--- src/rtl/ax301_segment_scan.sv ---
// Multiplexed 7-segment scanner for the AX301 board: time-slices DIGITS common-anode digits,
// with a dead-time blank at the start of each slot and a per-frame snapshot of the inputs.
package ax301_peripherals_pkg;
    typedef struct packed {
        logic [5:0] sel;
        logic [7:0] segment;
    } ax301_segment_ctrl;
endpackage

module ax301_segment_scan #(
    parameter int DIGITS       = 6,
    parameter int SCAN_DIV     = 50000,
    parameter int BLANK_CYCLES = 500
) (
    input  logic                                     clk,
    input  logic                                     rst,
    input  logic                                     en,
    input  logic                                     hex_mode,
    input  logic [DIGITS-1:0][7:0]                   digit_data,
    input  logic [DIGITS-1:0]                        digit_mask,
    output ax301_peripherals_pkg::ax301_segment_ctrl seg_ctrl,
    output logic                                     frame_start
);
    localparam int CW = $clog2(SCAN_DIV);
    localparam int IW = (DIGITS > 1) ? $clog2(DIGITS) : 1;

    localparam logic [CW-1:0] SLOT_LAST  = CW'(SCAN_DIV - 1);
    localparam logic [CW-1:0] BLANK_LAST = CW'((BLANK_CYCLES > 0) ? BLANK_CYCLES - 1 : 0);
    localparam logic [IW-1:0] IDX_LAST   = IW'(DIGITS - 1);

    localparam logic [1:0] S_IDLE  = 2'd0;
    localparam logic [1:0] S_BLANK = 2'd1;
    localparam logic [1:0] S_DRIVE = 2'd2;
    // Every slot opens in BLANK unless there is no dead time at all.
    localparam logic [1:0] S_SLOT0 = (BLANK_CYCLES > 0) ? S_BLANK : S_DRIVE;

    logic [1:0]             state_q, state_d;
    logic [CW-1:0]          cnt_q, cnt_d;
    logic [IW-1:0]          idx_q, idx_d;
    logic [DIGITS-1:0][7:0] snap_data_q, snap_data_d;
    logic [DIGITS-1:0]      snap_mask_q, snap_mask_d;
    logic                   snap_hex_q, snap_hex_d;
    logic                   take;

    ax301_peripherals_pkg::ax301_segment_ctrl seg_q, seg_d;
    logic                                     fs_q;
    logic [7:0]                               pat;

    function automatic logic [6:0] hex7(input logic [3:0] v);
        logic [6:0] r;
        case (v)
            4'h0: r = 7'h3F;
            4'h1: r = 7'h06;
            4'h2: r = 7'h5B;
            4'h3: r = 7'h4F;
            4'h4: r = 7'h66;
            4'h5: r = 7'h6D;
            4'h6: r = 7'h7D;
            4'h7: r = 7'h07;
            4'h8: r = 7'h7F;
            4'h9: r = 7'h6F;
            4'hA: r = 7'h77;
            4'hB: r = 7'h7C;
            4'hC: r = 7'h39;
            4'hD: r = 7'h5E;
            4'hE: r = 7'h79;
            default: r = 7'h71;
        endcase
        return r;
    endfunction

    always_comb begin
        state_d     = state_q;
        cnt_d       = cnt_q;
        idx_d       = idx_q;
        snap_data_d = snap_data_q;
        snap_mask_d = snap_mask_q;
        snap_hex_d  = snap_hex_q;
        take        = 1'b0;
        if (!en) begin
            state_d = S_IDLE;
            cnt_d   = '0;
            idx_d   = '0;
        end else begin
            case (state_q)
                S_IDLE: begin
                    state_d = S_SLOT0;
                    cnt_d   = '0;
                    idx_d   = '0;
                    take    = 1'b1;
                end
                S_BLANK: begin
                    cnt_d = cnt_q + 1'b1;
                    if (cnt_q == BLANK_LAST) state_d = S_DRIVE;
                end
                S_DRIVE: begin
                    if (cnt_q == SLOT_LAST) begin
                        cnt_d   = '0;
                        state_d = S_SLOT0;
                        if (idx_q == IDX_LAST) begin
                            idx_d = '0;
                            take  = 1'b1;
                        end else begin
                            idx_d = idx_q + 1'b1;
                        end
                    end else begin
                        cnt_d = cnt_q + 1'b1;
                    end
                end
                default: begin
                    state_d = S_IDLE;
                    cnt_d   = '0;
                    idx_d   = '0;
                end
            endcase
        end
        if (take) begin
            snap_data_d = digit_data;
            snap_mask_d = digit_mask;
            snap_hex_d  = hex_mode;
        end
    end

    // Outputs are computed from next-state values so the registered pins line up with the FSM.
    always_comb begin
        pat   = snap_hex_d ? {snap_data_d[idx_d][7], hex7(snap_data_d[idx_d][3:0])}
                           : snap_data_d[idx_d];
        seg_d = '1;
        if (state_d == S_DRIVE && snap_mask_d[idx_d]) begin
            seg_d.sel     = ~(6'd1 << idx_d);
            seg_d.segment = ~pat;
        end
    end

    always_ff @(posedge clk) begin
        if (rst) begin
            state_q     <= S_IDLE;
            cnt_q       <= '0;
            idx_q       <= '0;
            snap_data_q <= '0;
            snap_mask_q <= '0;
            snap_hex_q  <= 1'b0;
            seg_q       <= '1;
            fs_q        <= 1'b0;
        end else begin
            state_q     <= state_d;
            cnt_q       <= cnt_d;
            idx_q       <= idx_d;
            snap_data_q <= snap_data_d;
            snap_mask_q <= snap_mask_d;
            snap_hex_q  <= snap_hex_d;
            seg_q       <= seg_d;
            fs_q        <= take;
        end
    end

    assign seg_ctrl    = seg_q;
    assign frame_start = fs_q;
endmodule

--- config.mk ---
export PLATFORM = ihp-sg13g2
export DESIGN_NAME = ax301_segment_scan
export DESIGN_NICKNAME = d
export VERILOG_FILES = /design/src/rtl/ax301_segment_scan.sv
export SDC_FILE = /design/constraint.sdc
export NUM_CORES = 1
export LEC_CHECK = 0
export BUFFER_PORTS_ARGS = -buffer_cell sg13g2_buf_2
export CORE_MARGIN = 20
export CORE_UTILIZATION = 42
export DETAILED_ROUTE_END_ITERATION = 10
export GPL_TIMING_DRIVEN = 0
export PLACE_DENSITY = 0.6
export SLEW_MARGIN = 20
export SYNTH_ARGS = -nofsm -noshare
export SYNTH_HDL_FRONTEND = slang
export SYNTH_SLANG_ARGS = --single-unit
--- constraint.sdc ---
create_clock -name clk -period 6 [get_ports clk]
set_input_delay 1.2 -clock clk [delete_from_list [all_inputs] [get_ports clk]]
set_output_delay 1.2 -clock clk [all_outputs]
set_load 0.02 [all_outputs]
After elaboration in Yosys (flattened, before gate mapping)

Memory sizes are Yosys's and may differ from the RTL's.
Cells that the tools add are included.

$add $sub $neg: 2
Order comparisons: 1
Equality and inequality tests: 6
Shifts and indexed selects: 1
Mux-type cells: 22
Bitwise operators: 4
Reductions and logical operators: 4

Operators by type and width:

| operator              | count |
|---|---|
| $mux 48               | 1 |
| $pmux 16 s2           | 1 |
| $bmux 8 s3            | 1 |
| $add 16x1->16 const B | 1 |
| $eq 16x16->1 const B  | 1 |
| $eq 16x9->1 const B   | 1 |
| $mux 16               | 1 |
| $mux 3                | 3 |
| $mux 8                | 1 |
| $not 8->8             | 1 |
| $mux 7                | 1 |
| $mux 2                | 3 |
| $mux 6                | 1 |
| $not 6->6             | 1 |
| $pmux 2 s3            | 1 |
| $pmux 3 s2            | 1 |
| $shl 1x3->6 const A   | 1 |
| $mux 1                | 5 |
| $eq 2x2->1 const B    | 2 |
| $lt 3x4->1 const B    | 1 |
| $reduce_or 2->1       | 2 |
| $add 3x1->3 const B   | 1 |
| $bmux 1 s3            | 1 |
| $eq 3x3->1 const B    | 1 |
| other kinds (5)       | 6 |

Flip-flop bits (word level): 91
ROM bits: 112
Bits of input ports: 58
Output and inout port bits: 15
Memories kept: 1

Memory list:

| name             | depth | bits a word | rd ports | clocked after Yosys merged registers in | wr ports | line | text |
|---|---|---|---|---|---|---|---|
| (name not given) | 16    | 7           | 1        | 0                                       | 0        | 51   | `case (v)` |

Longest topological paths before layout

Gate-level depths: netlist of run 1.

Depth after elaboration: 11
Depth in mapped cells: 15

Worst setup path after synthesis of run 1

No wires, ideal clock.

Path type: input port to flip-flop
Start: input port en
End: register seg_q, in the netlist seg_ctrl[4]
Data arrival time: 2.731 ns
Setup slack: 3.138 ns
Stages: 13
Path buffers: 4
Path through: buf_1 nor2b_1 nand3_1 or3_1 buf_1 nand2_1 buf_4 buf_2 mux4_1 mux2_1 a22oi_1 a21oi_1 o21ai_1

Word-level cells in the longest chain between the ends: 7
Elaborated cells between the ends (all ways): 17
Classes of those cells: eq/ne: 1; mux: 11; bitwise: 2; reduce/logical: 2; memory: 1

Ends and longest elaborated chain:

| what                                                          | line          | text |
|---|---|---|
| start, declared                                               | 17            | `input logic en,` |
| $mux 1                                                        | 80            | `if (!en) begin` |
| $mux 48 / $mux 6 (equally long branches)                      | 117           | `if (take) begin` |
| $bmux 8 s3 / $bmux 1 s3 (equally long branches)               | 126, 127, 129 |  |
| $mux 8 (implied by the code) / $mux 1 (equally long branches) | 127, 129      |  |
| $mem_v2 16x7 / $logic_and 1x1->1 (equally long branches)      | -             |  |
| $mux 7 / $not 1->1 (equally long branches)                    | -             |  |
| $not 8->8 / $reduce_or 2->1 (equally long branches)           | -             |  |
| end signal, assigned                                          | 152           | `seg_q <= seg_d;` |
| end, declared                                                 | 45            | `ax301_peripherals_pkg::ax301_segment_ctrl seg_q, seg_d;` |

Several ways; a longest one is shown, not always the timed one. The select of a mux whose other input is x is not followed.
A chain may end at the register's enable or synchronous reset.

Final worst setup path of run 1

Start: input port en
End: register snap_mask_q[4]

Word-level cells in the longest chain between the ends: 2

Ends and longest elaborated chain:

| what                 | line | text |
|---|---|---|
| $mux 1               | 80   |  |
| $mux 6               | 117  |  |
| end signal, assigned | 150  | `snap_mask_q <= snap_mask_d;` |
| end, declared        | 41   | `logic [DIGITS-1:0] snap_mask_q, snap_mask_d;` |

Every way passes these cells.

==> impl_summary.md, run 1 <==
Critical path
Data on the critical path is required at its endpoint by 6.16 ns. STA classifies the critical path endpoint as a register. The nature of the critical path startpoint is an input pin. The critical path start-end classification is in2reg. The arrival time at the worst endpoint is 3.80 ns.

The peak fanout along the critical path is 8.

Detailed routing
The routed via count is 4535. Wires add up to 20.92 mm. The number of nets with antenna violations after routing is 0. The average wire per cell in the routed design is 26.61 um. The pre-antenna-repair detailed-routing pass consisted of 4 iterations. The length of routed wiring on Metal2 is 11.01 mm. The number of DRC markers in iteration 0 is 254. The remaining design rule violation count is 0. The routed design uses 739 um of Metal4 wire. Detailed routing placed a total of 9.162 mm of wire on Metal3. The via density per instance is 5.770.

Placement
Before CTS, the worst setup slack after placement is 2.017 ns. Input and output buffers added on the ports amount to 70. Detailed placement finished with a half-perimeter wire length of 16.61 mm. At the end of routability-driven placement, the weighted congestion stood at 0.5117. The number of placed instances, taps included, is 764.

Clocking
The source-to-sink clock delay at the later pin of the worst-skew pair is 0.31 ns. The post-CTS setup-driven buffer insertion count is 0. TritonCTS built the clock tree. The clock slew seen by the registers of the worst setup and hold paths is 0.03 ns. Clock tree synthesis selected as its root buffer the cell sg13g2_buf_8. The number of clock sinks is 91. The deepest level of the CTS H-tree is 4. The post-CTS resize count is 0. TritonCTS created 17 clock buffers. The maximum clock insertion buffer count is 2. The hold buffer count at CTS is 0.

Finish
The core utilization of the finished layout is 54.20%. The most common cell after layout, fill and taps aside is sg13g2_nand2_1. Excluding fillers, the count of instances in the completed layout stands at 786. In the final layout, the share of cells above drive strength 1 is 14.25%. The area added between synthesis and finish is 24.74%.

After the last flow step, the layout net total stands at 841. The antenna cell count is 0. The top cell types in the final layout, fill and taps aside, are sg13g2_nand2_1 (136), sg13g2_dfrbpq_1 (91), sg13g2_tiehi (91).

Die
The core region is 0.02117 mm2. The number of rows created at floorplan is 38. The width of the die is 188.0 um. The die covers 0.03534 mm2. The die outline height is 188.0 um. The count of inserted tapcells is 0. For this configuration, the core starts out at a cell density of 43.45%. The count of pins on the block boundary is 73.

Worst hold path
The path class of the tightest hold or removal check is reg2reg.

Global routing
The initial antenna violation count came to 0. Entering global routing, the biggest net connects 17 pins. The first global-routing pass estimated between 30 and 40 mm of wire. Across every metal layer, demand over resource in global routing totals 8.176%.

The remaining global-route overflow is 0. The via count of the first global-routing pass is 4717.

STA
Between clock sinks in the finished design, the worst skew comes to between 0.02 and 0.025 ns. Of the available clock period, the critical path in the final layout requires 60.58%. The worst hold slack is 0.2946 ns. The number of max-fanout violations in the final report is 1. The tightest slew margin relative to the limit is a little under nine tenths. The final period demand of the worst path is 3.635 ns. For the pin with the worst max-slew slack, the measured transition is ~0.36 ns.

The count of endpoints failing setup in the final report is 0. The count of endpoints failing hold in the final timing report is 0. In the final timing run, aggregate negative setup slack is 0 ns.

The smallest setup slack after layout is 2.365 ns. For this run, the top clock speed supported by timing is 0.2751 GHz. Setup repair after global routing left no endpoint under its margin. The number of slew-limit violations in the final report came to 0.

Outcome
The flow ran to the end, but the final reports show violations. The checks that failed: max-fanout violations.

Power
The highest ir drop seen on vdd is 1.987 mV. In this run the static leakage power is between 600 and 700 nW. In this run the power density over the cells is between 100 and 150 mW/mm2.

Yosys
The commonest register cell after synthesis is sg13g2_dfrbpq_1. Synthesis handed over a netlist of 575 instances. For this run, the number of Yosys warnings is 1. Synthesis inferred 91 register bits. After synthesis, the netlist uses 34 different library cells.

The mapped cell area is 0.009197 mm2. The sequential-to-total area share from yosys stat is about half. Each instance of the synthesized netlist takes up on average 16.00 um2.

Run
The number of max-cap violations is 0.
-- cell families after synthesis --
logic type             after synthesis  share of synthesized area, %
AND/OR/NAND/NOR                    272                         24.64
multiplexers                        26                         7.082
XOR/XNOR                            16                         2.525
other                                1                       0.07891
flip-flops                          91                         48.47
buffers and inverters               64                         5.820
AO/OA/AOI/OAI                      105                         11.38
-- layer usage --
layer | vias up | part of all wire [%] | global-route usage, %
Metal5 | - | 0 | 0
Metal4 | 0 | 3.5 | 0.1383
Metal3 | 116 | 44 | 12.80
Metal2 | 2045 | 53 | 20.68
Metal1 | 2374 | - | -
-- Yosys cell counts (2+ instances only) --
library cell | count | area share [%]
sg13g2_nand4_1 | 9 | 1.1
sg13g2_nand2_1 | 136 | 11
sg13g2_nor2_1 | 45 | 3.6
sg13g2_nand2b_1 | 4 | 0.39
sg13g2_buf_8 | 2 | 0.51
sg13g2_nor2b_1 | 6 | 0.59
sg13g2_nand3_1 | 17 | 1.7
sg13g2_a22oi_1 | 8 | 0.94
sg13g2_mux4_1 | 9 | 3.7
sg13g2_buf_2 | 14 | 1.4
sg13g2_and2_1 | 12 | 1.2
sg13g2_xor2_1 | 7 | 1.1
sg13g2_a21o_1 | 4 | 0.55
sg13g2_nand3b_1 | 4 | 0.55
sg13g2_nor3_1 | 13 | 1.3
sg13g2_or2_1 | 3 | 0.30
sg13g2_a221oi_1 | 12 | 1.9
sg13g2_dfrbpq_1 | 91 | 48
sg13g2_inv_1 | 13 | 0.77
sg13g2_or3_1 | 2 | 0.28
sg13g2_and3_1 | 5 | 0.69
sg13g2_mux2_1 | 17 | 3.4
sg13g2_buf_1 | 30 | 2.4
sg13g2_a21oi_1 | 64 | 6.3
sg13g2_or4_1 | 4 | 0.63
sg13g2_buf_4 | 5 | 0.79
sg13g2_o21ai_1 | 17 | 1.7
sg13g2_and4_1 | 3 | 0.47
sg13g2_nand2_2 | 2 | 0.24
sg13g2_nor4_1 | 5 | 0.59
sg13g2_xnor2_1 | 9 | 1.4
-- critical path, cell delays in order --
cell and delay (ns):
sg13g2_buf_1 0.09, sg13g2_nor2b_1 0.16, sg13g2_nand3_1 0.13, sg13g2_or3_1 0.15
sg13g2_buf_1 0.12, sg13g2_nand2_1 0.16, sg13g2_buf_4 0.17, sg13g2_buf_1 0.25
sg13g2_buf_2 0.19, sg13g2_buf_1 0.26, sg13g2_buf_1 0.18, sg13g2_buf_1 0.20
sg13g2_buf_2 0.14, sg13g2_buf_1 0.22, sg13g2_nand2_1 0.10, sg13g2_a21oi_1 0.08
-- final cells by class --
type	count	area, um2
Timing Repair Buffer	99	845.5
Fill cell	1215	9694
Buffer	51	464.5
Multi-Input combinational cell	419	4197
Clock buffer	17	749.3
Sequential cell	91	4458
Clock inverter	5	27.22
Tie cell	91	660.4
Inverter	13	70.76
-- power breakdown --
group	total [W]	internal, W	switching (W)
clock network	0.000592	0.000402	0.000190
logic	0.000109	0.0000448	0.0000637
registers	0.000838	0.000832	0.00000655
-- state kept, by name, summed over array words and instances (netlist names) --
signal	count
cnt_q	16
frame_start	1
idx_q	3
seg_ctrl	14
snap_data_q	48
snap_hex_q	1
snap_mask_q	6
state_q	2
-- metrics by stage --
| stage | instance area (um2) | total power (W) |
|---|---|---|
| floorplan | 9850 | 0.0009104 |
| global placement | 10490 | 0.0009451 |
| detailed placement | 10700 | 0.0009523 |
| CTS | 11470 | 0.001547 |
| global route | 11470 | 0.001585 |
| finish | 11470 | 0.001539 |
-- path summary, 6_finish.rpt --
path	start	endpoint	slack (ns)	cells after the start
setup / recovery	en	snap_mask_q[4]	2.37	16
hold / removal	snap_data_q[17]	snap_data_q[17]	0.29	2
setup reg to reg	cnt_q[2]	snap_mask_q[4]	2.89	17
hold reg to reg	snap_data_q[17]	snap_data_q[17]	0.29	2
No activity file was read; power rests on OpenSTA's default activity.
==> inputs of run 2 (changes only) <==
ABC_AREA = 1   (was not set)
PLACE_DENSITY = 0.63   (was 0.6)
clock period = 2.9 ns   (was 6 ns; I/O delays follow)
==> run 2 against run 1 <==
The run still ends with max-fanout violations unresolved. Critical endpoint is now seg_ctrl[6]. Core utilization increased by 0.62 points. Via count is 9.4% lower. Power rose by 110%. First-iteration DRC count decreased by 40%. Worst hold slack lost 0.012 ns. Largest cell class unchanged. Sequential cell count unchanged. Highest routed layer unchanged.
==> impl_summary.md, run 2 <==
Yosys
Sorting the synthesized cells by how often they occur yields sg13g2_nor2_1 (101), sg13g2_dfrbpq_1 (91), sg13g2_o21ai_1 (61). Yosys attributes the largest share of cell area to sg13g2_dfrbpq_1 (51%), sg13g2_nor2_1 (8.5%), sg13g2_o21ai_1 (6.4%). The mean instance size in the synthesized netlist came to 15.17 um2 (-5.1%). The sequential-to-total area share from yosys stat is 51.46% (+3.0 points). The cell count after synthesis is 571 (-0.70%). Of all cell types, the one taking the most synthesized area is sg13g2_dfrbpq_1. The commonest register cell after synthesis is sg13g2_dfrbpq_1. Yosys instantiated no cell more often than sg13g2_nor2_1. The yosys synthesis warning count is 1 (unchanged). The portion of synthesized cell area occupied by the leading cell type is 51.46% (+3.0 points). The synthesis-stage register bit count is 91 (unchanged). The distinct cell type count after synthesis is 33 (-2.9%). The mapped cell area is 0.008664 mm2 (-5.8%).

Clocking
The clock root buffer is sg13g2_buf_8. The number of clock sinks is 91 (unchanged). The deepest level of the CTS H-tree is 4 (unchanged).

The source-to-sink clock delay at the later pin of the worst-skew pair is 0.30 ns (about the same). The clock slew seen by the registers of the worst setup and hold paths is 0.03 ns (about the same). The TritonCTS clock tree is done. The maximum clock insertion buffer count is 2 (unchanged). The clock buffer count from CTS came to 17 (unchanged).

Detailed routing
The length of routed Metal4 wiring is 456 um (-38%). The average wire per cell in the routed design was 23.01 um (-14%). The length of routed wiring on Metal2 is 9.142 mm (-17%). The routed via count is 4107 (-9.4%). The via density per instance is 5.252 (-9.0%). The amount of wire on Metal3 after detailed routing is 8.390 mm (-8.4%). The remaining design rule violation count is 0 (unchanged). The wire length after detailed routing is 17.99 mm (-14%). The iteration count of the initial detailed-routing pass came to 4 (unchanged). The number of DRC markers in iteration 0 was 153 (-40%). The number of nets with antenna violations after routing is 0 (unchanged).

Global routing
The via count of the first global-routing pass was 4352 (-7.7%). The initial antenna violation count is 0 (unchanged). The total global routing track utilization was 7.483% (-0.69 points).

The maximum number of pins on one net before global-route repair is 17 (unchanged). The remaining global-route overflow is 0 (unchanged). The global-route wire length before repair is 28.30 mm (-13%).

STA
The smallest setup slack after layout came to 0.2776 ns (-2.088 ns). The count of endpoints failing setup in the final report is 0 (unchanged). The tightest slew margin relative to the limit is 83.78% (-1.8 points). After layout, the minimum clock period comes to 2.622 ns. Setup repair after global routing left no endpoint under its margin.

The count of endpoints failing hold in the final timing report came to 0 (unchanged). The final critical-path share of the clock period is 90.43%. The number of slew-limit violations in the final report is 0 (unchanged).

The number of max-fanout violations in the final report is 1 (unchanged). The measured slew at the worst slew-check pin is 0.4068 ns (+0.04558 ns). The final worst clock skew is 0.007244 ns (-0.01427 ns). The timing-limited maximum frequency is 0.3813 GHz.

Finish
The library cell used most frequently in the layout, excluding fill and tap cells, is sg13g2_nor2_1. The fraction of final layout cells with drive strength greater than 1 is 21.61% (+7.4 points). The number of nets in the layout came to 837 (-0.48%). The library cells used most frequently in the layout, excluding fill and tap cells, are sg13g2_nor2_1 (101), sg13g2_dfrbpq_1 (91), sg13g2_tiehi (91).

The number of flip-flops in the largest register is 48 (unchanged). More flip-flops sit in one register than any other, and that register is snap_data_q. The area added between synthesis and finish is 26.58%. The number of cells in the finished layout apart from fillers is 782 (-0.51%). The antenna cell count is 0 (unchanged). The core utilization of the finished layout is 54.82% (+0.62 points).

Critical path
The critical path start-end classification is reg2reg. The required arrival time at the worst endpoint is 3.07 ns (-3.09 ns). The kind of capture point of the worst setup path is a register.

In this design, the critical path's most frequently occurring cell is sg13g2_buf_2. Traced cell by cell, the critical path runs through inv_2 > nor2_2 > nand2_2 > nor2_2 > nand4_1 > nand2_1 > nand2_2 > buf_8 > buf_2 > buf_4 > buf_1 > buf_2 > buf_2 > buf_4 > buf_2 > buf_2 > buf_2 > o21ai_1 > nor2_1 > nor4_2 > o21ai_1 > nand3_1. The peak fanout along the critical path was 8 (unchanged). The nature of the critical path startpoint is a register. The arrival time at the worst endpoint is 2.80 ns (-1.00 ns). The delay contributed by the slowest stage of the critical path is 0.20 ns (-0.06 ns). The cell with the biggest individual delay on the critical path is sg13g2_dfrbpq_1.

Power
The switching power as a share of total power is 16.66% (-0.23 points). The leakage power summed over all cells is 615.4 nW (-6.5%). The sequential fraction of design power is 54.4% (about the same).

The power consumption came to 0.003198 W (+110%). The cell-internal power is 0.002665 W (+110%). The highest ir drop seen on vdd is 7.362 mV (+270%). The power density over cell area was 291.7 mW/mm2 (+120%).

The logic gate share of total power is 7.5% (+0.4 points). The power spent charging and discharging nets is 0.0005327 W (+100%). The clock network power share was 38.1% (-0.4 points).

Die
The die outline height was 183.6 um (-2.3%). The overall die area is 0.03372 mm2 (-4.6%). The count of pins on the block boundary came to 73 (unchanged).

The width of the die is 183.6 um (-2.3%). The effective utilization at floorplan is 43.31% (-0.14 points). The core footprint was 0.02001 mm2 (-5.5%). The number of rows created at floorplan is 37 (-2.6%).

The count of inserted tapcells is 0 (unchanged).

Outcome
The checks that failed: max-fanout violations. The run finished, with violations left.

Placement
The number of buffers added on ports came to 72 (+2.9%). The final RePlAce weighted congestion is 0.5033 (-1.6%). The setup slack at placement is -0.3631 ns (-2.380 ns). The number of cells in the design after placement came to 756 (-1.0%). The detailed placement HPWL came to 14.31 mm (-14%).

Worst hold path
The tightest min-delay check is of the reg2reg type.

Run
The number of max-cap violations came to 0 (unchanged).
[run 2: cell count changes in the layout (fill, tap and decap cells not counted), moves of 25 or more]
cell             before  now
sg13g2_nand2b_1       4   58
sg13g2_o21ai_1       17   61
sg13g2_nand2_1      136   49
sg13g2_a21oi_1       64    9
sg13g2_nor2_1        45  101
sg13g2_buf_1         59   29
sg13g2_nand2_2        2   27
[run 2: metrics by stage]
stage          hold slack (ns)  TNS [ns]  area, um2
3_3_place_gp            0.2707         0       9970
3_5_place_dp            0.2825    -1.183      10140
6_report                0.2822         0      10970
5_1_grt                 0.2981         0      10970
2_1_floorplan           0.2579         0       9317
4_1_cts                 0.2904         0      10930
[run 2: final timing paths]
kind / from / endpoint / slack [ns] / cells after the start
max: cnt_q[6] / seg_ctrl[6] / 0.28 / 22
min: cnt_q[0] / cnt_q[0] / 0.28 / 1
max reg2reg: cnt_q[6] / seg_ctrl[6] / 0.28 / 22
min reg2reg: cnt_q[0] / cnt_q[0] / 0.28 / 1
[run 2: layout make-up]
class	count	area (um2)
Inverter	40	239.5
Clock buffer	17	749.3
Multi-Input combinational cell	419	3754
Sequential cell	91	4458
Timing Repair Buffer	99	858.2
Clock inverter	5	27.22
Fill cell	1176	9039
Tie cell	91	660.4
Buffer	20	219.5
[run 2: worst max-delay path: cells and delay by family (launching register included)]
family                 cells  cell delay [ns]
DFF                        1             0.20
and+or+nand+nor            9             0.81
buffers and inverters     11             1.24
AOI/OAI and AO/OA          2             0.24
[run 2: routing by layer]
layer   GRT usage [%]  part of all wire, %
Metal5              0                    0
Metal3          12.53                   47
Metal2          18.00                   51
Metal4              0                  2.5
[run 2: logic make-up (layout without fill, tap and decap cells)]
| group | Yosys count | after routing | share of synthesized area, % |
|---|---|---|---|
| AND/OR/NAND/NOR | 335 | 335 | 33.30 |
| flip-flops | 91 | 91 | 51.46 |
| AO/OA/AOI/OAI | 77 | 77 | 8.418 |
| buffers and inverters | 60 | 181 | 5.298 |
| multiplexers | 6 | 6 | 1.277 |
| other | 1 | 91 | 0.08377 |
| XOR/XNOR | 1 | 1 | 0.1675 |
[run 2: power by group through the flow]
stage                     Clock (W)  Sequential, W  Combinational (W)
after global routing        0.00129        0.00174           0.000269
after floorplan                   0        0.00175           0.000159
final                       0.00122        0.00174           0.000240
after CTS                   0.00124        0.00174           0.000236
after global placement            0        0.00175           0.000221
after detailed placement          0        0.00175           0.000234
[run 2: repair_timing]
| action | 4_1_cts | 5_1_grt |
|---|---|---|
| pin swaps | 2 | 3 |
| setup buffers | 1 | 3 |
| hold endpoints to repair | 0 | 0 |
| setup endpoints to repair | 2 | 4 |
| gates resized for setup | 2 | 5 |
| hold buffers | 0 | 0 |
